Note: the PDK is modified. The flow below ran on IHP SG13G2 with a modified .lib file, in which the cells' delays, pin capacitances and power were randomly rescaled. The results are therefore not those of the original IHP SG13G2. The other PDK files (.lef, .gds, wire RC) are unchanged.

--- src/rtl/instr_sequencer_if.sv ---
// Fetch, register-file, ALU and data-memory signals between the sequencer and the datapath.
// The master side is the sequencer. The slave side is the fetch/datapath/memory environment.
interface instr_sequencer_if;
   logic        instr_valid;
   logic [15:0] instr;
   logic        instr_ready;
   logic [2:0]  rf_addrA;
   logic [2:0]  rf_addrB;
   logic [2:0]  rf_addrR;
   logic        rf_we;
   logic [2:0]  alu_op;
   logic        alu_src_imm;
   logic [15:0] imm;
   logic        wb_sel;
   logic        mem_req;
   logic        mem_we;
   logic        mem_ready;

   modport master (
      input  instr_valid, instr, mem_ready,
      output instr_ready, rf_addrA, rf_addrB, rf_addrR, rf_we,
             alu_op, alu_src_imm, imm, wb_sel, mem_req, mem_we
   );

   modport slave (
      output instr_valid, instr, mem_ready,
      input  instr_ready, rf_addrA, rf_addrB, rf_addrR, rf_we,
             alu_op, alu_src_imm, imm, wb_sel, mem_req, mem_we
   );
endinterface

--- src/rtl/instr_sequencer.sv ---
// Multi-cycle control FSM for the 16-bit CPU: accept, decode, execute, memory, writeback.
// Counts retired instructions and flags illegal opcodes and memory timeouts.
module instr_sequencer #(
   parameter int WAIT_MAX = 15,
   parameter int CNT_W    = 16
) (
   input  logic             clk,
   input  logic             reset_n,
   instr_sequencer_if.master bus,
   output logic             illegal,
   output logic             mem_err,
   output logic             halted,
   output logic [CNT_W-1:0] retired
);

   typedef enum logic [2:0] {
      S_IDLE,
      S_DECODE,
      S_EXEC,
      S_MEM,
      S_WB,
      S_HALT
   } state_t;

   localparam logic [3:0] OP_NOP  = 4'h0;
   localparam logic [3:0] OP_ADD  = 4'h1;
   localparam logic [3:0] OP_SUB  = 4'h2;
   localparam logic [3:0] OP_AND  = 4'h3;
   localparam logic [3:0] OP_OR   = 4'h4;
   localparam logic [3:0] OP_XOR  = 4'h5;
   localparam logic [3:0] OP_ADDI = 4'h6;
   localparam logic [3:0] OP_LD   = 4'h7;
   localparam logic [3:0] OP_ST   = 4'h8;
   localparam logic [3:0] OP_HALT = 4'hF;

   // Last MEM cycle index (counter starts at 0 on MEM entry).
   localparam logic [7:0]       WAIT_LAST = 8'(WAIT_MAX - 1);
   localparam logic [CNT_W-1:0] RET_ONE   = CNT_W'(1);

   state_t           state_reg;
   logic [15:0]      ir_reg;
   logic [7:0]       wait_cnt_reg;
   logic [CNT_W-1:0] retired_reg;
   logic             instr_ready_reg;
   logic             rf_we_reg;
   logic             mem_req_reg;
   logic             mem_we_reg;
   logic             illegal_reg;
   logic             mem_err_reg;
   logic             halted_reg;

   logic [3:0]  op;
   logic [2:0]  rd;
   logic [2:0]  rs1;
   logic [2:0]  rs2;
   logic [2:0]  alu_op_next;
   logic        is_alu_wb;
   logic        is_mem;

   assign op  = ir_reg[15:12];
   assign rd  = ir_reg[11:9];
   assign rs1 = ir_reg[8:6];
   assign rs2 = ir_reg[5:3];

   always_comb begin
      alu_op_next = 3'd0;
      is_alu_wb   = 1'b0;
      is_mem      = 1'b0;
      case (op)
         OP_ADD:  begin alu_op_next = 3'd0; is_alu_wb = 1'b1; end
         OP_SUB:  begin alu_op_next = 3'd1; is_alu_wb = 1'b1; end
         OP_AND:  begin alu_op_next = 3'd2; is_alu_wb = 1'b1; end
         OP_OR:   begin alu_op_next = 3'd3; is_alu_wb = 1'b1; end
         OP_XOR:  begin alu_op_next = 3'd4; is_alu_wb = 1'b1; end
         OP_ADDI: begin alu_op_next = 3'd0; is_alu_wb = 1'b1; end
         OP_LD:   begin alu_op_next = 3'd0; is_mem    = 1'b1; end
         OP_ST:   begin alu_op_next = 3'd0; is_mem    = 1'b1; end
         default: ;
      endcase
   end

   // Datapath steering comes straight from IR, so it stays stable for the whole instruction.
   assign bus.rf_addrA    = rs1;
   assign bus.rf_addrB    = (op == OP_ST) ? rd : rs2;
   assign bus.rf_addrR    = rd;
   assign bus.alu_op      = alu_op_next;
   assign bus.alu_src_imm = (op == OP_ADDI) || (op == OP_LD) || (op == OP_ST);
   assign bus.imm         = {{10{ir_reg[5]}}, ir_reg[5:0]};
   assign bus.wb_sel      = (op == OP_LD);

   assign bus.instr_ready = instr_ready_reg;
   assign bus.rf_we       = rf_we_reg;
   assign bus.mem_req     = mem_req_reg;
   assign bus.mem_we      = mem_we_reg;
   assign illegal         = illegal_reg;
   assign mem_err         = mem_err_reg;
   assign halted          = halted_reg;
   assign retired         = retired_reg;

   always_ff @(posedge clk or negedge reset_n) begin
      if (!reset_n) begin
         state_reg       <= S_IDLE;
         ir_reg          <= 16'h0000;
         wait_cnt_reg    <= 8'd0;
         retired_reg     <= '0;
         instr_ready_reg <= 1'b1;
         rf_we_reg       <= 1'b0;
         mem_req_reg     <= 1'b0;
         mem_we_reg      <= 1'b0;
         illegal_reg     <= 1'b0;
         mem_err_reg     <= 1'b0;
         halted_reg      <= 1'b0;
      end else begin
         illegal_reg <= 1'b0;
         mem_err_reg <= 1'b0;
         case (state_reg)
            S_IDLE: begin
               if (bus.instr_valid && instr_ready_reg) begin
                  ir_reg          <= bus.instr;
                  instr_ready_reg <= 1'b0;
                  state_reg       <= S_DECODE;
               end
            end
            S_DECODE: begin
               state_reg <= S_EXEC;
            end
            S_EXEC: begin
               if (is_alu_wb) begin
                  rf_we_reg <= 1'b1;
                  state_reg <= S_WB;
               end else if (is_mem) begin
                  mem_req_reg  <= 1'b1;
                  mem_we_reg   <= (op == OP_ST);
                  wait_cnt_reg <= 8'd0;
                  state_reg    <= S_MEM;
               end else if (op == OP_HALT) begin
                  halted_reg  <= 1'b1;
                  retired_reg <= retired_reg + RET_ONE;
                  state_reg   <= S_HALT;
               end else begin
                  // NOP and undefined opcodes both retire without side effects.
                  illegal_reg     <= (op != OP_NOP);
                  retired_reg     <= retired_reg + RET_ONE;
                  instr_ready_reg <= 1'b1;
                  state_reg       <= S_IDLE;
               end
            end
            S_MEM: begin
               if (bus.mem_ready) begin
                  mem_req_reg <= 1'b0;
                  mem_we_reg  <= 1'b0;
                  if (op == OP_LD) begin
                     rf_we_reg <= 1'b1;
                     state_reg <= S_WB;
                  end else begin
                     retired_reg     <= retired_reg + RET_ONE;
                     instr_ready_reg <= 1'b1;
                     state_reg       <= S_IDLE;
                  end
               end else if (wait_cnt_reg == WAIT_LAST) begin
                  mem_req_reg     <= 1'b0;
                  mem_we_reg      <= 1'b0;
                  mem_err_reg     <= 1'b1;
                  retired_reg     <= retired_reg + RET_ONE;
                  instr_ready_reg <= 1'b1;
                  state_reg       <= S_IDLE;
               end else begin
                  wait_cnt_reg <= wait_cnt_reg + 8'd1;
               end
            end
            S_WB: begin
               rf_we_reg       <= 1'b0;
               retired_reg     <= retired_reg + RET_ONE;
               instr_ready_reg <= 1'b1;
               state_reg       <= S_IDLE;
            end
            S_HALT: begin
               state_reg <= S_HALT;
            end
            default: begin
               state_reg       <= S_IDLE;
               instr_ready_reg <= 1'b1;
            end
         endcase
      end
   end

endmodule

--- src/flat_wrapper.sv ---
// flat-port wrapper written by rule: the top's interface ports become plain ports
module instr_sequencer_flat 
#(
   parameter int WAIT_MAX = 15,
   parameter int CNT_W    = 16
)
  (clk, reset_n, illegal, mem_err, halted, retired, bus_instr_valid, bus_instr, bus_mem_ready, bus_instr_ready, bus_rf_addrA, bus_rf_addrB, bus_rf_addrR, bus_rf_we, bus_alu_op, bus_alu_src_imm, bus_imm, bus_wb_sel, bus_mem_req, bus_mem_we);
  instr_sequencer_if bus_i ();
  input  logic clk;
  input  logic reset_n;
  output logic illegal;
  output logic mem_err;
  output logic halted;
  output logic [CNT_W-1:0] retired;
  input wire logic [$bits(bus_i.instr_valid)-1:0] bus_instr_valid;
  input wire logic [$bits(bus_i.instr)-1:0] bus_instr;
  input wire logic [$bits(bus_i.mem_ready)-1:0] bus_mem_ready;
  output wire logic [$bits(bus_i.instr_ready)-1:0] bus_instr_ready;
  output wire logic [$bits(bus_i.rf_addrA)-1:0] bus_rf_addrA;
  output wire logic [$bits(bus_i.rf_addrB)-1:0] bus_rf_addrB;
  output wire logic [$bits(bus_i.rf_addrR)-1:0] bus_rf_addrR;
  output wire logic [$bits(bus_i.rf_we)-1:0] bus_rf_we;
  output wire logic [$bits(bus_i.alu_op)-1:0] bus_alu_op;
  output wire logic [$bits(bus_i.alu_src_imm)-1:0] bus_alu_src_imm;
  output wire logic [$bits(bus_i.imm)-1:0] bus_imm;
  output wire logic [$bits(bus_i.wb_sel)-1:0] bus_wb_sel;
  output wire logic [$bits(bus_i.mem_req)-1:0] bus_mem_req;
  output wire logic [$bits(bus_i.mem_we)-1:0] bus_mem_we;
  assign bus_i.instr_valid = bus_instr_valid;
  assign bus_i.instr = bus_instr;
  assign bus_i.mem_ready = bus_mem_ready;
  assign bus_instr_ready = bus_i.instr_ready;
  assign bus_rf_addrA = bus_i.rf_addrA;
  assign bus_rf_addrB = bus_i.rf_addrB;
  assign bus_rf_addrR = bus_i.rf_addrR;
  assign bus_rf_we = bus_i.rf_we;
  assign bus_alu_op = bus_i.alu_op;
  assign bus_alu_src_imm = bus_i.alu_src_imm;
  assign bus_imm = bus_i.imm;
  assign bus_wb_sel = bus_i.wb_sel;
  assign bus_mem_req = bus_i.mem_req;
  assign bus_mem_we = bus_i.mem_we;
  instr_sequencer #(.WAIT_MAX(WAIT_MAX), .CNT_W(CNT_W)) u_core (.clk(clk), .reset_n(reset_n), .bus(bus_i), .illegal(illegal), .mem_err(mem_err), .halted(halted), .retired(retired));
endmodule
--- config.mk ---
export PLATFORM = ihp-sg13g2
export DESIGN_NAME = instr_sequencer_flat
export DESIGN_NICKNAME = d
export VERILOG_FILES = /design/src/rtl/instr_sequencer_if.sv /design/src/rtl/instr_sequencer.sv /design/src/flat_wrapper.sv
export SDC_FILE = /design/constraint.sdc
export NUM_CORES = 1
export LEC_CHECK = 0
export BUFFER_PORTS_ARGS = -buffer_cell sg13g2_buf_4
export CORE_UTILIZATION = 59
export DETAILED_ROUTE_END_ITERATION = 10
export LIB_FILES = /design/modified/sg13g2_stdcell_typ_1p20V_25C.lib
export PLACE_DENSITY_LB_ADDON = 0.3
export SYNTH_ARGS = -nofsm -noshare
export SYNTH_HDL_FRONTEND = slang
export SYNTH_SLANG_ARGS = --single-unit
export TNS_END_PERCENT = 20
--- constraint.sdc ---
create_clock -name clk -period 2.44 [get_ports clk]
set_input_delay 0.366 -clock clk [delete_from_list [all_inputs] [get_ports clk]]
set_output_delay 0.366 -clock clk [all_outputs]
set_load 0.01 [all_outputs]
--- ihp-sg13g2_excerpts/config.mk ---
# From ihp-sg13g2/config.mk (excerpt)
# A value set with ?= is a default, which the design's own settings replace.
export DONT_USE_CELLS += \
sg13g2_lgcp_1 \
sg13g2_sighold \
sg13g2_slgcp_1 \
sg13g2_dfrbp_2
export IO_PLACER_V ?= Metal2
export IO_PLACER_H ?= Metal3
export MIN_ROUTING_LAYER    ?= Metal2
export MAX_ROUTING_LAYER    ?= Metal5
--- ihp-sg13g2_excerpts/tech.lef ---
# From ihp-sg13g2/lef/sg13g2_tech.lef (excerpt)
LAYER Metal1
  TYPE ROUTING ;
  DIRECTION HORIZONTAL ;
  PITCH 0.42 ;
  WIDTH 0.16 ;
END Metal1
LAYER Metal2
  TYPE ROUTING ;
  DIRECTION VERTICAL ;
  PITCH 0.48 ;
  WIDTH 0.20 ;
END Metal2
LAYER Metal3
  TYPE ROUTING ;
  DIRECTION HORIZONTAL ;
  PITCH 0.42 ;
  WIDTH 0.20 ;
END Metal3
LAYER Metal4
  TYPE ROUTING ;
  DIRECTION VERTICAL ;
  PITCH 0.48 ;
  WIDTH 0.20 ;
END Metal4
LAYER Metal5
  TYPE ROUTING ;
  DIRECTION HORIZONTAL ;
  PITCH 0.42 ;
  WIDTH 0.20 ;
END Metal5
# From ihp-sg13g2/lef/sg13g2_stdcell.lef (excerpt)
SITE CoreSite
  CLASS CORE ;
  SIZE 0.48 BY 3.78 ;
END CoreSite
--- ihp-sg13g2_excerpts/setRC.tcl ---
# From ihp-sg13g2/setRC.tcl (excerpt)
# kohm/um and pF/um, for estimates until the routed wires are extracted.
set_layer_rc -layer Metal2 -resistance 2.53519E-03 -capacitance 1.69121E-04
set_layer_rc -layer Metal3 -resistance 1.54329E-03 -capacitance 1.82832E-04
set_layer_rc -layer Metal4 -resistance 6.31424E-04 -capacitance 1.66454E-04
set_layer_rc -layer Metal5 -resistance 6.84051E-04 -capacitance 8.57431E-05
set_wire_rc -signal -resistance 2.07259E-03 -capacitance 1.73072E-04
set_wire_rc -clock -resistance 2.48603E-03 -capacitance 1.44812E-04
--- ihp-sg13g2_excerpts/modified/cells.lib ---
/* modified .lib (not the original values) */
/* Excerpt of the modified library that the flow read. Cells: for some kinds of gate, the type with
   the most total area after synthesis of the first run. It also covers part of the worst setup path
   after layout of the first run. Delay tables are given for some arcs of that path, cut to the rows
   and columns near its slews and loads. Of an arc's conditions, only those that set its delay on
   the path are kept. The other tables are samples, cut to their first index points. Other cells,
   attributes and tables are omitted. */
/* /design/modified/sg13g2_stdcell_typ_1p20V_25C.lib (modified) */
library (sg13g2_stdcell_typ_1p20V_25C) {
  delay_model : table_lookup;
  capacitive_load_unit (1,pf);
  leakage_power_unit : "1pW";
  time_unit : "1ns";
  voltage_unit : "1V";
  nom_voltage : 1.2;
  power_lut_template (POWER_7x7ds1) {
    variable_1 : input_transition_time;
    variable_2 : total_output_net_capacitance;
  }
  lu_table_template (TIMING_DELAY_7x7ds1) {
    variable_1 : input_net_transition;
    variable_2 : total_output_net_capacitance;
  }
  power_lut_template (passive_POWER_7x1ds1) {
    variable_1 : input_transition_time;
  }
  cell (sg13g2_a21o_1) {
    area : 12.7008;
    cell_leakage_power : 297.596;
    pin (X) {
      direction : "output";
      function : "((A1*A2)+B1)";
    }
    pin (A1) {
      direction : "input";
      capacitance : 0.00211971;
    }
    pin (A2) {
      direction : "input";
      capacitance : 0.00218973;
    }
    pin (B1) {
      direction : "input";
      capacitance : 0.00205267;
    }
  }
  cell (sg13g2_a221oi_1) {
    area : 14.5152;
    pin (Y) {
      direction : "output";
      function : "!((A1*A2)+(B1*B2)+C1)";
      timing () {
        related_pin : "B1";
        timing_sense : negative_unate;
        timing_type : combinational;
        when : "(A1 * !A2 * B2 * !C1)";
        cell_rise (TIMING_DELAY_7x7ds1) {
          index_1 ("0.0966, 0.174, 0.3294");
          index_2 ("0.039, 0.0648");
          values ( \
            "0.468743, 0.698797", \
            "0.49532, 0.725728", \
            "0.549056, 0.78029" \
          );
        }
      }
    }
    pin (A1) {
      direction : "input";
      capacitance : 0.00231391;
    }
    pin (A2) {
      direction : "input";
      capacitance : 0.00234193;
    }
    pin (B1) {
      direction : "input";
      capacitance : 0.00228113;
    }
    pin (B2) {
      direction : "input";
      capacitance : 0.00235606;
    }
    pin (C1) {
      direction : "input";
      capacitance : 0.0022276;
    }
  }
  cell (sg13g2_and4_1) {
    area : 14.5152;
    cell_leakage_power : 221.787;
    pin (X) {
      direction : "output";
      function : "(A*B*C*D)";
      timing () {
        related_pin : "A";
        timing_sense : positive_unate;
        timing_type : combinational;
        cell_rise (TIMING_DELAY_7x7ds1) {
          index_1 ("0.0186, 0.0966, 0.174");
          index_2 ("0.001, 0.0234, 0.039");
          values ( \
            "0.113783, 0.19665, 0.242218", \
            "0.14386, 0.227413, 0.2729", \
            "0.168425, 0.252895, 0.298685" \
          );
        }
      }
    }
    pin (A) {
      direction : "input";
      capacitance : 0.00170623;
    }
    pin (B) {
      direction : "input";
      capacitance : 0.00179697;
    }
    pin (C) {
      direction : "input";
      capacitance : 0.00179366;
    }
    pin (D) {
      direction : "input";
      capacitance : 0.00179939;
    }
  }
  cell (sg13g2_buf_1) {
    area : 7.2576;
    pin (X) {
      direction : "output";
      function : "A";
      timing () {
        related_pin : "A";
        timing_sense : positive_unate;
        timing_type : combinational;
        cell_rise (TIMING_DELAY_7x7ds1) {
          index_1 ("0.0186, 0.0966, 0.174, 0.3294, 0.6408");
          index_2 ("0.001, 0.0234, 0.039");
          values ( \
            "0.057653, 0.133765, 0.184314", \
            "0.0962502, 0.173104, 0.223735", \
            "0.120394, 0.198104, 0.248638", \
            "0.154173, 0.235137, 0.285576", \
            "0.199585, 0.288849, 0.338856" \
          );
        }
      }
    }
    pin (A) {
      direction : "input";
      capacitance : 0.00151647;
    }
  }
  cell (sg13g2_buf_8) {
    area : 23.5872;
    cell_leakage_power : 1032.11;
    pin (X) {
      direction : "output";
      function : "A";
    }
    pin (A) {
      direction : "input";
      capacitance : 0.00573907;
    }
  }
  cell (sg13g2_dfrbpq_1) {
    area : 48.9888;
    cell_leakage_power : 847.457;
    pin (Q) {
      direction : "output";
      function : "IQ";
      timing () {
        related_pin : "CLK";
        timing_sense : non_unate;
        timing_type : rising_edge;
        cell_rise (TIMING_DELAY_7x7ds1) {
          index_1 ("0.0186, 0.0966, 0.174");
          index_2 ("0.001, 0.0234");
          values ( \
            "0.128176, 0.181676", \
            "0.158984, 0.212956", \
            "0.180033, 0.233905" \
          );
        }
      }
    }
    pin (CLK) {
      direction : "input";
      capacitance : 0.00185569;
      internal_power () {
        rise_power (passive_POWER_7x1ds1) {
          index_1 ("0.0186, 0.0966");
          values ( \
            "0.00695948, 0.00671611" \
          );
        }
      }
    }
    pin (D) {
      direction : "input";
      capacitance : 0.000951145;
    }
    pin (RESET_B) {
      direction : "input";
      capacitance : 0.00340806;
    }
    ff (IQ,IQN) {
      clear : "RESET_B'";
      clocked_on : "CLK";
      next_state : "D";
    }
  }
  cell (sg13g2_inv_1) {
    area : 5.4432;
    cell_leakage_power : 97.0249;
    pin (Y) {
      direction : "output";
      function : "!(A)";
      timing () {
        related_pin : "A";
        timing_sense : negative_unate;
        timing_type : combinational;
        cell_rise (TIMING_DELAY_7x7ds1) {
          index_1 ("0.0186, 0.0966, 0.174");
          index_2 ("0.001, 0.0234, 0.039");
          values ( \
            "0.0242663, 0.100178, 0.151202", \
            "0.0470034, 0.150307, 0.203364", \
            "0.058362, 0.190015, 0.24926" \
          );
        }
      }
    }
    pin (A) {
      direction : "input";
      capacitance : 0.00192119;
    }
  }
  cell (sg13g2_mux2_1) {
    area : 18.144;
    cell_leakage_power : 285.753;
    pin (X) {
      direction : "output";
      function : "(!S*A0)+(S*A1)";
      timing () {
        related_pin : "A0";
        timing_sense : positive_unate;
        timing_type : combinational;
        cell_rise (TIMING_DELAY_7x7ds1) {
          index_1 ("0.0186, 0.0966");
          index_2 ("0.001, 0.0234, 0.039");
          values ( \
            "0.0816506, 0.154637, 0.200513", \
            "0.118354, 0.191684, 0.23766" \
          );
        }
      }
      internal_power () {
        related_pin : "S";
        rise_power (POWER_7x7ds1) {
          index_1 ("0.0186, 0.0966, 0.174");
          index_2 ("0.001, 0.0234, 0.039");
          values ( \
            "0.00807833, 0.00841706, 0.00844153", \
            "0.00799703, 0.00831859, 0.00837057", \
            "0.00796926, 0.00822781, 0.00828263" \
          );
        }
      }
    }
    pin (A0) {
      direction : "input";
      capacitance : 0.00275274;
    }
    pin (A1) {
      direction : "input";
      capacitance : 0.00285576;
    }
    pin (S) {
      direction : "input";
      capacitance : 0.00499981;
    }
  }
  cell (sg13g2_nand2_1) {
    area : 7.2576;
    cell_leakage_power : 184.428;
    pin (Y) {
      direction : "output";
      function : "!(A*B)";
    }
    pin (A) {
      direction : "input";
      capacitance : 0.00225103;
    }
    pin (B) {
      direction : "input";
      capacitance : 0.00232293;
    }
  }
  cell (sg13g2_nand4_1) {
    area : 10.8864;
    pin (Y) {
      direction : "output";
      function : "!(A*B*C*D)";
      timing () {
        related_pin : "A";
        timing_sense : negative_unate;
        timing_type : combinational;
        cell_fall (TIMING_DELAY_7x7ds1) {
          index_1 ("0.0186, 0.0966, 0.174");
          index_2 ("0.001, 0.0234, 0.039");
          values ( \
            "0.0417138, 0.172433, 0.261862", \
            "0.0607972, 0.196736, 0.286499", \
            "0.0742432, 0.221004, 0.311333" \
          );
        }
      }
    }
    pin (A) {
      direction : "input";
      capacitance : 0.0022394;
    }
    pin (B) {
      direction : "input";
      capacitance : 0.00234807;
    }
    pin (C) {
      direction : "input";
      capacitance : 0.00236267;
    }
    pin (D) {
      direction : "input";
      capacitance : 0.00233949;
    }
  }
  cell (sg13g2_nor4_1) {
    area : 10.8864;
    pin (Y) {
      direction : "output";
      function : "!(A+B+C+D)";
      timing () {
        related_pin : "C";
        timing_sense : negative_unate;
        timing_type : combinational;
        cell_fall (TIMING_DELAY_7x7ds1) {
          index_1 ("0.0966, 0.174");
          index_2 ("0.001, 0.0234");
          values ( \
            "0.0443884, 0.0958778", \
            "0.0571936, 0.123024" \
          );
        }
      }
    }
    pin (A) {
      direction : "input";
      capacitance : 0.00212059;
    }
    pin (B) {
      direction : "input";
      capacitance : 0.00213213;
    }
    pin (C) {
      direction : "input";
      capacitance : 0.00211035;
    }
    pin (D) {
      direction : "input";
      capacitance : 0.00201114;
    }
  }
  cell (sg13g2_nor4_2) {
    area : 21.7728;
    cell_leakage_power : 454.94;
    pin (Y) {
      direction : "output";
      function : "!(A+B+C+D)";
      internal_power () {
        related_pin : "D";
        rise_power (POWER_7x7ds1) {
          index_1 ("0.0186, 0.0966");
          index_2 ("0.001, 0.0468");
          values ( \
            "0.0089697, 0.00975228", \
            "0.00858041, 0.00916863" \
          );
        }
      }
    }
    pin (A) {
      direction : "input";
      capacitance : 0.0040888;
    }
    pin (B) {
      direction : "input";
      capacitance : 0.00405918;
    }
    pin (C) {
      direction : "input";
      capacitance : 0.00402716;
    }
    pin (D) {
      direction : "input";
      capacitance : 0.00392912;
    }
  }
  cell (sg13g2_o21ai_1) {
    area : 9.072;
    cell_leakage_power : 163.366;
    pin (Y) {
      direction : "output";
      function : "!((A1+A2)*B1)";
      timing () {
        related_pin : "A1";
        timing_sense : negative_unate;
        timing_type : combinational;
        cell_rise (TIMING_DELAY_7x7ds1) {
          index_1 ("0.0186, 0.0966, 0.174");
          index_2 ("0.001, 0.0234, 0.039");
          values ( \
            "0.0701836, 0.234808, 0.347533", \
            "0.100116, 0.268834, 0.381856", \
            "0.119578, 0.297953, 0.411389" \
          );
        }
      }
    }
    pin (A1) {
      direction : "input";
      capacitance : 0.00313554;
    }
    pin (A2) {
      direction : "input";
      capacitance : 0.00310676;
    }
    pin (B1) {
      direction : "input";
      capacitance : 0.00298496;
    }
  }
  cell (sg13g2_or2_1) {
    area : 9.072;
    cell_leakage_power : 151.661;
    pin (X) {
      direction : "output";
      function : "(A+B)";
      timing () {
        related_pin : "A";
        timing_sense : positive_unate;
        timing_type : combinational;
        cell_rise (TIMING_DELAY_7x7ds1) {
          index_1 ("0.0186, 0.0966");
          index_2 ("0.001, 0.0234, 0.039");
          values ( \
            "0.0360747, 0.0782982, 0.106095", \
            "0.0598595, 0.102418, 0.130249" \
          );
        }
      }
    }
    pin (A) {
      direction : "input";
      capacitance : 0.00207375;
    }
    pin (B) {
      direction : "input";
      capacitance : 0.00192958;
    }
  }
  cell (sg13g2_xor2_1) {
    area : 14.5152;
    cell_leakage_power : 328.974;
    pin (X) {
      direction : "output";
      function : "(A^B)";
      timing () {
        related_pin : "B";
        timing_sense : positive_unate;
        timing_type : combinational;
        when : "!A";
        cell_fall (TIMING_DELAY_7x7ds1) {
          index_1 ("0.0186, 0.0966, 0.174");
          index_2 ("0.001, 0.0234");
          values ( \
            "0.0574848, 0.100732", \
            "0.0796464, 0.123919", \
            "0.0947374, 0.140124" \
          );
        }
      }
    }
    pin (A) {
      direction : "input";
      capacitance : 0.0042515;
    }
    pin (B) {
      direction : "input";
      capacitance : 0.00380035;
    }
  }
}
Results with the modified .lib:
# The excerpt's cells in the synthesized netlist of the first run
# synth_cells_by_type
cell	n	area_um2
dfrbpq_1	50	2449.4
mux2_1	21	381.0
nor4_2	10	217.7
xor2_1	15	217.7
buf_8	8	188.7
buf_1	24	174.2
o21ai_1	16	145.2
nor4_1	11	119.8
nand2_1	15	108.9
a21o_1	6	76.2
nand4_1	7	76.2
and4_1	5	72.6
inv_1	8	43.5
a221oi_1	2	29.0
or2_1	2	18.1
types not in the excerpt (21)	74	820.1
total	274	5138.3

# Worst setup path after layout of the first run, arc by arc
# With extracted wires. A load is pins plus wire; the timer also models wire resistance, so a delay can differ from the table's value at that load.
# layout_launch
path_kind	register to register
launch_clk_at_ns	0.2608
# layout_path_arcs
cell	pins	edge_in_out	wire_delay_in_ns	input_transition_ns	fanout	load_cap_pF	cell_delay_ns	t_out_ns
dfrbpq_1	CLK -> Q	rise -> rise	0.0000	0.0552	5	0.0191	0.1859	0.4468
buf_1	A -> X	rise -> rise	0.0001	0.0697	6	0.0193	0.1453	0.5921
buf_1	A -> X	rise -> rise	0.0002	0.1002	4	0.0118	0.1345	0.7267
nand4_1	A -> Y	rise -> fall	0.0001	0.0673	4	0.0165	0.1461	0.8729
a221oi_1	B1 -> Y	fall -> rise	0.0002	0.1544	8	0.0405	0.5013	1.3744
buf_1	A -> X	rise -> rise	0.0009	0.5572	6	0.0237	0.2753	1.6506
nor4_1	C -> Y	rise -> fall	0.0002	0.1242	1	0.0065	0.0629	1.7138
xor2_1	B -> X	fall -> fall	0.0001	0.0522	1	0.0027	0.0704	1.7842
# layout_path_end
arrival_time_ns	1.7842
required_time_ns	2.6036
path_slack_ns	0.8194

Results with the modified .lib:
==> results of run 1 <==
-- final cells by class --
| cell class | count | area share (%) |
|---|---|---|
| timing repair buffer | 98 | 20.7 |
| multi-input combinational | 171 | 34.5 |
| clock buffer | 9 | 2.19 |
| sequential | 50 | 41.1 |
| clock inverter | 6 | 0.549 |
| inverter | 9 | 0.853 |
-- synthesized netlist by cell type --
cell | count | area share [%]
a21oi_1 | 8 | 1.4
a21o_1 | 6 | 1.5
nand4_1 | 7 | 1.5
buf_2 | 3 | 0.53
a221oi_1 | 2 | 0.56
or3_2 | 1 | 0.28
buf_8 | 8 | 3.7
xor2_1 | 15 | 4.2
a22oi_1 | 1 | 0.21
or2_1 | 2 | 0.35
nand3b_1 | 1 | 0.25
or3_1 | 1 | 0.25
nor3_1 | 6 | 1.1
buf_4 | 7 | 2.0
inv_1 | 8 | 0.85
nand2_1 | 15 | 2.1
buf_1 | 24 | 3.4
a21oi_2 | 1 | 0.28
nand2b_1 | 6 | 1.1
nor4_2 | 10 | 4.2
inv_2 | 1 | 0.14
and4_1 | 5 | 1.4
mux2_1 | 21 | 7.4
nand3_1 | 10 | 1.8
nor2b_2 | 1 | 0.25
nor2b_1 | 5 | 0.88
o21ai_1 | 16 | 2.8
and2_1 | 5 | 0.88
nor2_1 | 9 | 1.3
nor4_1 | 11 | 2.3
nor3_2 | 1 | 0.32
dfrbpq_1 | 50 | 48
nor2_2 | 2 | 0.42
xnor2_1 | 2 | 0.56
mux2_2 | 1 | 0.39
buf_16 | 2 | 1.8
-- worst max-delay path, stage by stage, from the launching register on --
cell      delay [ns]
dfrbpq_1        0.19
buf_1           0.15
buf_1           0.13
nand4_1         0.15
a221oi_1        0.50
buf_1           0.28
nor4_1          0.06
xor2_1          0.07
-- power by group --
part | switching, W | total (W) | internal, W
registers | 0.000134 | 0.00106 | 0.000928
clock network | 0.000147 | 0.000271 | 0.000124
logic | 0.000468 | 0.00102 | 0.000557
total | 0.000749 | 0.00236 | 0.00161
-- per-layer routing --
layer,vias to the layer above,share of wire (%)
Metal3,23,38
Metal1,1102,-
Metal4,0,0.64
Metal2,926,61
Metal5,-,0
-- through the flow --
stage / util (%) / std cells / cell area [um2] / setup slack [ns]
finish: 70.8 / 343 / 5950 / 0.819
global route: 70.8 / 343 / 5950 / 0.656
CTS: 70.8 / 343 / 5950 / 0.835
detailed placement: 68.9 / 328 / 5790 / 0.803
global placement: 68.9 / 328 / 5790 / 0.883
floorplan: - / 274 / 5140 / 1.39
-- cells by family (layout without fill, tap and decap cells) --
family | count (synthesis) | count (layout) | share of synthesized area, %
compound gates | 34 | 34 | 6.78
xor+xnor | 17 | 17 | 4.80
buf+inv | 53 | 122 | 12.3
flops | 50 | 50 | 47.7
mux | 22 | 22 | 7.80
simple gates | 98 | 98 | 20.6
-- worst paths after layout --
check,start,to,slack (ns),cells past startpoint
hold / removal,u_core.retired[15]$_DFFE_PN0P_,u_core.retired[15]$_DFFE_PN0P_,0.21,1
max in group asynchronous,reset_n,u_core.ir_reg[3]$_DFFE_PN0P_,1.50,4
setup reg to reg,u_core.ir_reg[13]$_DFFE_PN0P_,u_core.retired[5]$_DFFE_PN0P_,0.82,7
min in group asynchronous,reset_n,u_core.wait_cnt_reg[1]$_DFFE_PN0P_,0.30,1
hold reg to reg,u_core.retired[15]$_DFFE_PN0P_,u_core.retired[15]$_DFFE_PN0P_,0.21,1
setup / recovery,u_core.ir_reg[13]$_DFFE_PN0P_,u_core.retired[5]$_DFFE_PN0P_,0.82,7
==> flow_summary.yaml, run 1 <==
yosys:
  syn_avg_cell_area_um2: 18.8
  syn_area_um2: 5140
  synth_nets: 294
  synthCells: 274
  synth_seq_cells: 50
  yosys_warnings: 1
  ys_seq_area_share_pct: 47.7
  ys_types: 36
route:
  metal3_length_um: 3430
  detail_route.iter0.violations: 201
  wirelength_um: 8930
  ant_nets: 0
  via_per_inst: 5.98
  dr.pass1.iters: 4
  routedWlPerCell_um: 26.0
  drc: 0
  route.metal4.wl_um: 57
  drt-metal2-wl_um: 5440
  vias: 2051
timing:
  drv_fanout: 0
  clock_skew_ns: 0.00767
  post-route-min-period_ns: 1.62
  period_share_pct: 66.4
  setup_violations: 0
  slew_violations: 0
  finalSetupTns_ns: 0
  timing.fmax_mhz: 617
  hold_ws_ns: 0.210
  rsz0062_at_grt: "false"
  slew_headroom_pct: 77.8
  hold_violations: 0
  worst_pin_slew_ns: 0.557
global_route:
  grt_first_pass_wirelength_um: 13700
  antenna_found_initial: 0
  grt.overflow.total: 0
  grt_use_metal2_pct: 22.0
  grt_max_degree: 9
  track_usage_pct: 7.74
  use_metal4_pct: 0
  use_metal3_pct: 10.4
  grt_pass1_vias: 2048
  busiest_layer: "Metal2"
setup_path:
  crit_path_start_kind: "flip-flop"
  crit_type: "reg -> reg"
  path_max_fanout: 8
  endpoint_kind: "flip-flop"
  required_ns: 2.60
  worstPathArrival_ns: 1.78
power_and_ir_drop:
  pwr_density_cell_nw_per_um2: 396
  report.power.total_w: 0.00236
  ir_worst_vdd_uv: 5220
  power_leakage_nw: 349
placement:
  io_buffers: 72
  gp_congestion: 0.473
  dp_hpwl_um: 7100
floorplan:
  pin_count: 73
  tap_cells: 0
  design.die.area_um2: 16500
  core_um2: 8400
  fp.dieH_um: 128
  die_x_um: 128
  rows: 24
  initial_utilization_pct: 61.1
finish:
  antenna_cells: 0
  regArea_um2: 2450
  fin_nets: 359
  layout_commonest_cell: "buf_4"
  drive_gt1_share_pct: 28.9
  multi_input_area_um2: 2060
  final_cell_mix: "81 x buf_4, 50 x dfrbpq_1, 26 x buf_1"
  num-fill-cells: 403
  synthToLayoutAreaGrowth_pct: 15.9
worst_hold_path:
  hold_path_class: "reg -> reg"
clock_tree:
  cts_tree: "built"
  clock_path_buffers: 2
  clock-sinks: 50
  cts_resized: 0
  hold_buffers: 0
  path_clk_slew_ns: 0.06
  cts-root-buf: "buf_4"
  cts_max_level: 3
  cts_setup_buffers: 0
  clk_latency_ns: 0.26
  cts_buffers: 9
run:
  cap_violations: 0
status:
  outcome: "finished, final reports clean"
No activity file was read; power rests on OpenSTA's default activity.
==> run 2, diff against run 1 <==
--- a/config.mk
+++ b/config.mk
@@ -5,8 +5,9 @@
 export SDC_FILE = /design/constraint.sdc
 export NUM_CORES = 1
 export LEC_CHECK = 0
+export ABC_AREA = 1
 export BUFFER_PORTS_ARGS = -buffer_cell sg13g2_buf_4
-export CORE_UTILIZATION = 59
+export CORE_UTILIZATION = 53
 export DETAILED_ROUTE_END_ITERATION = 10
 export LIB_FILES = /design/modified/sg13g2_stdcell_typ_1p20V_25C.lib
 export PLACE_DENSITY_LB_ADDON = 0.3
==> constraint.sdc (replaced) <==
create_clock -name clk -period 1.7 [get_ports clk]
set_input_delay 0.255 -clock clk [delete_from_list [all_inputs] [get_ports clk]]
set_output_delay 0.255 -clock clk [all_outputs]
set_load 0.01 [all_outputs]
Results with the modified .lib:
==> flow_summary.yaml, run 2 <==
yosys:
  synth.top_cells.by_count: "50 x dfrbpq_1, 32 x nand2_1, 31 x inv_1, 24 x buf_1, 19 x nor2_1"
  ys_seq_area_share_pct: 55.2
  muxShareOfSynthArea_pct: 6.26
  synth_seq_cells: 50
  synth_nets: 284
  synthCells: 264
  synth.largest_area_cell: "dfrbpq_1"
  synth-simple-area-share_pct: 18.5
  ys_top_cells_by_area: "dfrbpq_1 55%, nand2_1 5.2%, mux2_1 4.9%"
  syn_avg_cell_area_um2: 16.8
  synth_comb_area_leader: "simple AND/OR/NAND/NOR gates"
  synth-main-ff-cell: "dfrbpq_1"
  syn_area_um2: 4440
  ys_types: 28
  synth_top_area_share_pct: 55.2
  synth_most_common_cell: "dfrbpq_1"
  synth-xor-area-share_pct: 4.91
  synth-compound-area-share_pct: 5.81
  yosys_warnings: 1
power_and_ir_drop:
  report.power.total_w: 0.00308
  pwr_density_cell_nw_per_um2: 554
  power_leakage_nw: 336
  ir_worst_vdd_uv: 5980
setup_path:
  critPathLaunch: "u_core.ir_reg[13]$_DFFE_PN0P_"
  worstSetupEndpoint: "bus_rf_addrB[1]"
  path_max_fanout: 6
  r2r.worst_path.cells: 11
  crit_path_start_kind: "flip-flop"
  worstPathArrival_ns: 1.01
  timing.rr.end: "u_core.retired[2]$_DFFE_PN0P_"
  slowest_stage: "nand3_1"
  crit_type: "reg -> out"
  cpPeakStageDelay_ns: 0.21
  endpoint_kind: "output port"
  required_ns: 1.44
  ff2ff_setup_slack_ns: 0.54
  r2r_start: "u_core.ir_reg[13]$_DFFE_PN0P_"
  path_cells: "nor2_2, nand3_1, mux2_2, buf_4"
route:
  vias: 1816
  dr.pass1.iters: 4
  via_per_inst: 5.34
  ant_nets: 0
  routedWlPerCell_um: 23.0
  wirelength_um: 7820
  detail_route.iter0.violations: 69
  drc: 0
clock_tree:
  cts_tree: "built"
  hold_buffers: 0
  cts-root-buf: "buf_4"
  clk_latency_ns: 0.25
  path_clk_slew_ns: 0.05
  clock_path_buffers: 2
  clock-sinks: 50
  cts_max_level: 3
  cts_setup_buffers: 0
  cts_resized: 0
  cts_buffers: 9
timing:
  drv_fanout: 0
  post-route-min-period_ns: 1.26
  hold_violations: 0
  worst_pin_slew_ns: 0.240
  finalSetupTns_ns: 0
  fin_ws_ns: 0.438
  slew_headroom_pct: 90.4
  slew_violations: 0
  setup_violations: 0
  period_share_pct: 74.2
  rsz0062_at_grt: "false"
  timing.fmax_mhz: 793
  clock_skew_ns: 0.00673
floorplan:
  die_x_um: 126
  initial_utilization_pct: 55.9
  rows: 23
  design.die.area_um2: 16000
  fp.dieH_um: 126
  core_um2: 7930
  tap_cells: 0
  pin_count: 73
placement:
  gp_congestion: 0.495
  dp_hpwl_um: 6400
  io_buffers: 72
  preCtsSetupSlack_ns: 0.541
  placedCellCount: 325
finish:
  final_cell_mix: "81 x buf_4, 50 x dfrbpq_1, 37 x inv_1"
  synthToLayoutAreaGrowth_pct: 25.1
  layout_commonest_cell: "buf_4"
  instances_no_fill: 340
  antenna_cells: 0
  num-fill-cells: 383
  multi_input_area_um2: 1570
  fin_nets: 356
  regArea_um2: 2450
  drive_gt1_share_pct: 29.1
global_route:
  grt_pass1_vias: 1976
  antenna_found_initial: 0
  track_usage_pct: 7.19
  grt_first_pass_wirelength_um: 12500
  grt_max_degree: 9
  grt.overflow.total: 0
worst_hold_path:
  hold_depth: 3
  hold_start: "bus_instr[12]"
  hold_path_class: "in -> reg"
run:
  cap_violations: 0
status:
  outcome: "finished, final reports clean"
run 2: cell types whose count changed after synthesis, moves of 5 or more:
cell	previous run	this run
buf_4	7	0
inv_1	8	31
xor2_1	15	3
nor2_1	9	19
mux2_1	21	12
nor4_1	11	3
nand2_1	15	32
xnor2_1	2	12
nor4_2	10	0
and4_1	5	0
nand4_1	7	2
buf_8	8	1
run 2: worst min path at each step:
stage,end,slack (ns)
after floorplan,u_core.bus.instr_ready$_DFFE_PN1P_,0.20
after global placement,u_core.retired[15]$_DFFE_PN0P_,0.20
after detailed placement,u_core.retired[15]$_DFFE_PN0P_,0.21
after CTS,u_core.ir_reg[12]$_DFFE_PN0P_,0.15
after global routing,u_core.ir_reg[12]$_DFFE_PN0P_,0.12
final,u_core.ir_reg[12]$_DFFE_PN0P_,0.16
run 2: metal layers:
layer   track usage (%)  wire (um)  share of wire [%]
Metal2             20.3       4840                 62
Metal3             9.80       2890                 37
Metal4                0         93                1.2
Metal5                0          0                  0
run 2: cell families after synthesis:
| group | count (synthesis) |
|---|---|
| simple gates | 96 |
| buf+inv | 61 |
| flops | 50 |
| compound gates | 27 |
| xor+xnor | 15 |
| mux | 15 |
run 2: layout make-up:
| type | instances | area share, % |
|---|---|---|
| inverter | 36 | 3.89 |
| timing repair buffer | 86 | 20.7 |
| clock inverter | 6 | 0.588 |
| clock buffer | 9 | 2.35 |
| multi-input combinational | 153 | 28.3 |
| sequential | 50 | 44.1 |
run 2: critical path, delay by kind of cell (launching register included):
| kind | cells | cell delay [ns] |
|---|---|---|
| simple gates | 2 | 0.27 |
| buf+inv | 1 | 0.11 |
| mux | 1 | 0.21 |
| flops | 1 | 0.17 |
run 2: report_power, final:
part | internal (W) | switching [W]
logic | 0.000673 | 0.000555
registers | 0.00131 | 0.000161
clock network | 0.000178 | 0.000197
run 2: stage by stage:
step | hold WS [ns] | cell area (um2) | utilization, %
after CTS | 0.148 | 5550 | 70.0
final | 0.156 | 5550 | 70.0
after global routing | 0.119 | 5550 | 70.0
after global placement | 0.205 | 5390 | 67.9
after floorplan | 0.204 | 4440 | -
after detailed placement | 0.207 | 5390 | 67.9
==> run 3, diff against run 2 <==
==> constraint.sdc (replaced) <==
create_clock -name clk -period 1.2 [get_ports clk]
set_input_delay 0.18 -clock clk [delete_from_list [all_inputs] [get_ports clk]]
set_output_delay 0.18 -clock clk [all_outputs]
set_load 0.01 [all_outputs]
Results with the modified .lib:
==> flow_summary.yaml, run 3 (synthesis results as in run 2) <==
global_route:
  grt_pass1_vias: 1956
  antenna_found_initial: 0
  track_usage_pct: 7.21
  grt_first_pass_wirelength_um: 12700
  grt_max_degree: 9
  grt.overflow.total: 0
power_and_ir_drop:
  p_sw_share_pct: 29.3
  pwr_density_cell_nw_per_um2: 779
  switchingPower_w: 0.00127
  combPwrFrac_pct: 40.2
  pwr-share-clk_pct: 12.0
  power_frac_seq_pct: 47.8
  ir_worst_vdd_uv: 8620
  p_int_w: 0.00307
  power_leakage_nw: 341
finish:
  regArea_um2: 2450
  layout_commonest_cell: "buf_4"
  synthToLayoutAreaGrowth_pct: 25.8
  multi_input_area_um2: 1570
  drive_gt1_share_pct: 29.5
  fin_nets: 358
  final_cell_mix: "81 x buf_4, 50 x dfrbpq_1, 37 x inv_1"
  antenna_cells: 0
  num-fill-cells: 362
timing:
  hold_ws_ns: 0.0891
  setup_violations: 0
  period_share_pct: 92.6
  clock_skew_ns: 0.00849
  worst_pin_slew_ns: 0.260
  slew_violations: 0
  slew_headroom_pct: 89.6
  finalSetupTns_ns: 0
  timing.fmax_mhz: 900
  drv_fanout: 0
  post-route-min-period_ns: 1.11
  hold_violations: 0
worst_hold_path:
  hold_path_class: "in -> reg"
  hold_start: "bus_instr[15]"
  hold_depth: 3
route:
  dr.pass1.iters: 4
  drt-metal2-wl_um: 4850
  routedWlPerCell_um: 23.3
  via_per_inst: 5.39
  wirelength_um: 7950
  drc: 0
  route.metal4.wl_um: 131
  detail_route.iter0.violations: 58
  vias: 1843
  ant_nets: 0
  metal3_length_um: 2970
placement:
  gp_congestion: 0.509
  dp_hpwl_um: 6530
  io_buffers: 72
floorplan:
  core_um2: 7930
  fp.dieH_um: 126
  rows: 23
  design.die.area_um2: 16000
  die_x_um: 126
  pin_count: 73
  initial_utilization_pct: 55.9
  tap_cells: 0
clock_tree:
  cts_max_level: 3
  path_clk_slew_ns: 0.05
  clock_path_buffers: 2
  cts_tree: "built"
  cts-root-buf: "buf_4"
  clk_latency_ns: 0.25
  clock-sinks: 50
  cts_buffers: 9
setup_path:
  r2r_start: "u_core.ir_reg[13]$_DFFE_PN0P_"
  path_max_fanout: 6
  endpoint_kind: "output port"
  required_ns: 1.02
  critPathLaunch: "u_core.ir_reg[13]$_DFFE_PN0P_"
  worstPathArrival_ns: 0.93
  crit_type: "reg -> out"
  crit_path_start_kind: "flip-flop"
  r2r.worst_path.cells: 10
run:
  cap_violations: 0
status:
  outcome: "finished, final reports clean"
run 3: cell count changes in the layout (fill, tap and decap cells not counted):
| cell | change |
|---|---|
| buf_2 | +1 |
| buf_8 | +1 |
run 3: final cells by class:
type,count,area share (%)
Clock inverter,6,0.585
Sequential cell,50,43.9
Inverter,36,3.87
Multi-Input combinational cell,153,28.2
Clock buffer,9,2.34
Timing Repair Buffer,88,21.2
run 3: final timing paths:
path	endpoint	slack (ns)
worst max-delay path	bus_rf_addrB[1]	0.09
worst min-delay path	u_core.ir_reg[15]$_DFFE_PN0P_	0.09
max in group asynchronous	u_core.ir_reg[3]$_DFFE_PN0P_	0.69
worst max register to register	u_core.retired[10]$_DFFE_PN0P_	0.14
worst min register to register	u_core.retired[15]$_DFFE_PN0P_	0.22
min in group asynchronous	u_core.retired[7]$_DFFE_PN0P_	0.12
run 3: what timing repair did:
action	CTS	global route
hold buffers	0	0
gates resized for setup	1	2
endpoints found under the setup margin	3	3
setup buffers	0	1
pin swaps	0	0
run 3: power groups by stage:
stage	sequential, W	clock, W	combinational (W)
2_1_floorplan	0.00206	0	0.000957
3_3_place_gp	0.00209	0	0.00173
3_5_place_dp	0.00210	0	0.00177
4_1_cts	0.00208	0.000541	0.00178
5_1_grt	0.00213	0.000611	0.00193
6_report	0.00208	0.000522	0.00175
run 3: layer usage:
| layer | up-vias | track usage (%) | part of all wire, % |
|---|---|---|---|
| Metal1 | 1015 | - | - |
| Metal5 | - | 0 | 0 |
| Metal4 | 0 | 0 | 1.6 |
| Metal3 | 34 | 10.1 | 37 |
| Metal2 | 794 | 19.9 | 61 |
run 3: per-stage QoR:
stage                     setup WS [ns]  area, um2  total power (W)  util (%)  instances
final                            0.0887       5580          0.00435      70.4        342
after global routing          -0.000567       5580          0.00467      70.4        342
after CTS                        0.0385       5560          0.00441      70.1        341
after detailed placement          0.186       5400          0.00387      68.1        326
after global placement            0.226       5400          0.00381      68.1        326
after floorplan                   0.309       4440          0.00302         -        264
run 3: worst max-delay path, cell delays in order, from the launching register on:
cell and delay (ns):
dfrbpq_1 0.17, nor2_2 0.06, nand3_1 0.08, buf_8 0.12
mux2_2 0.15, buf_4 0.11
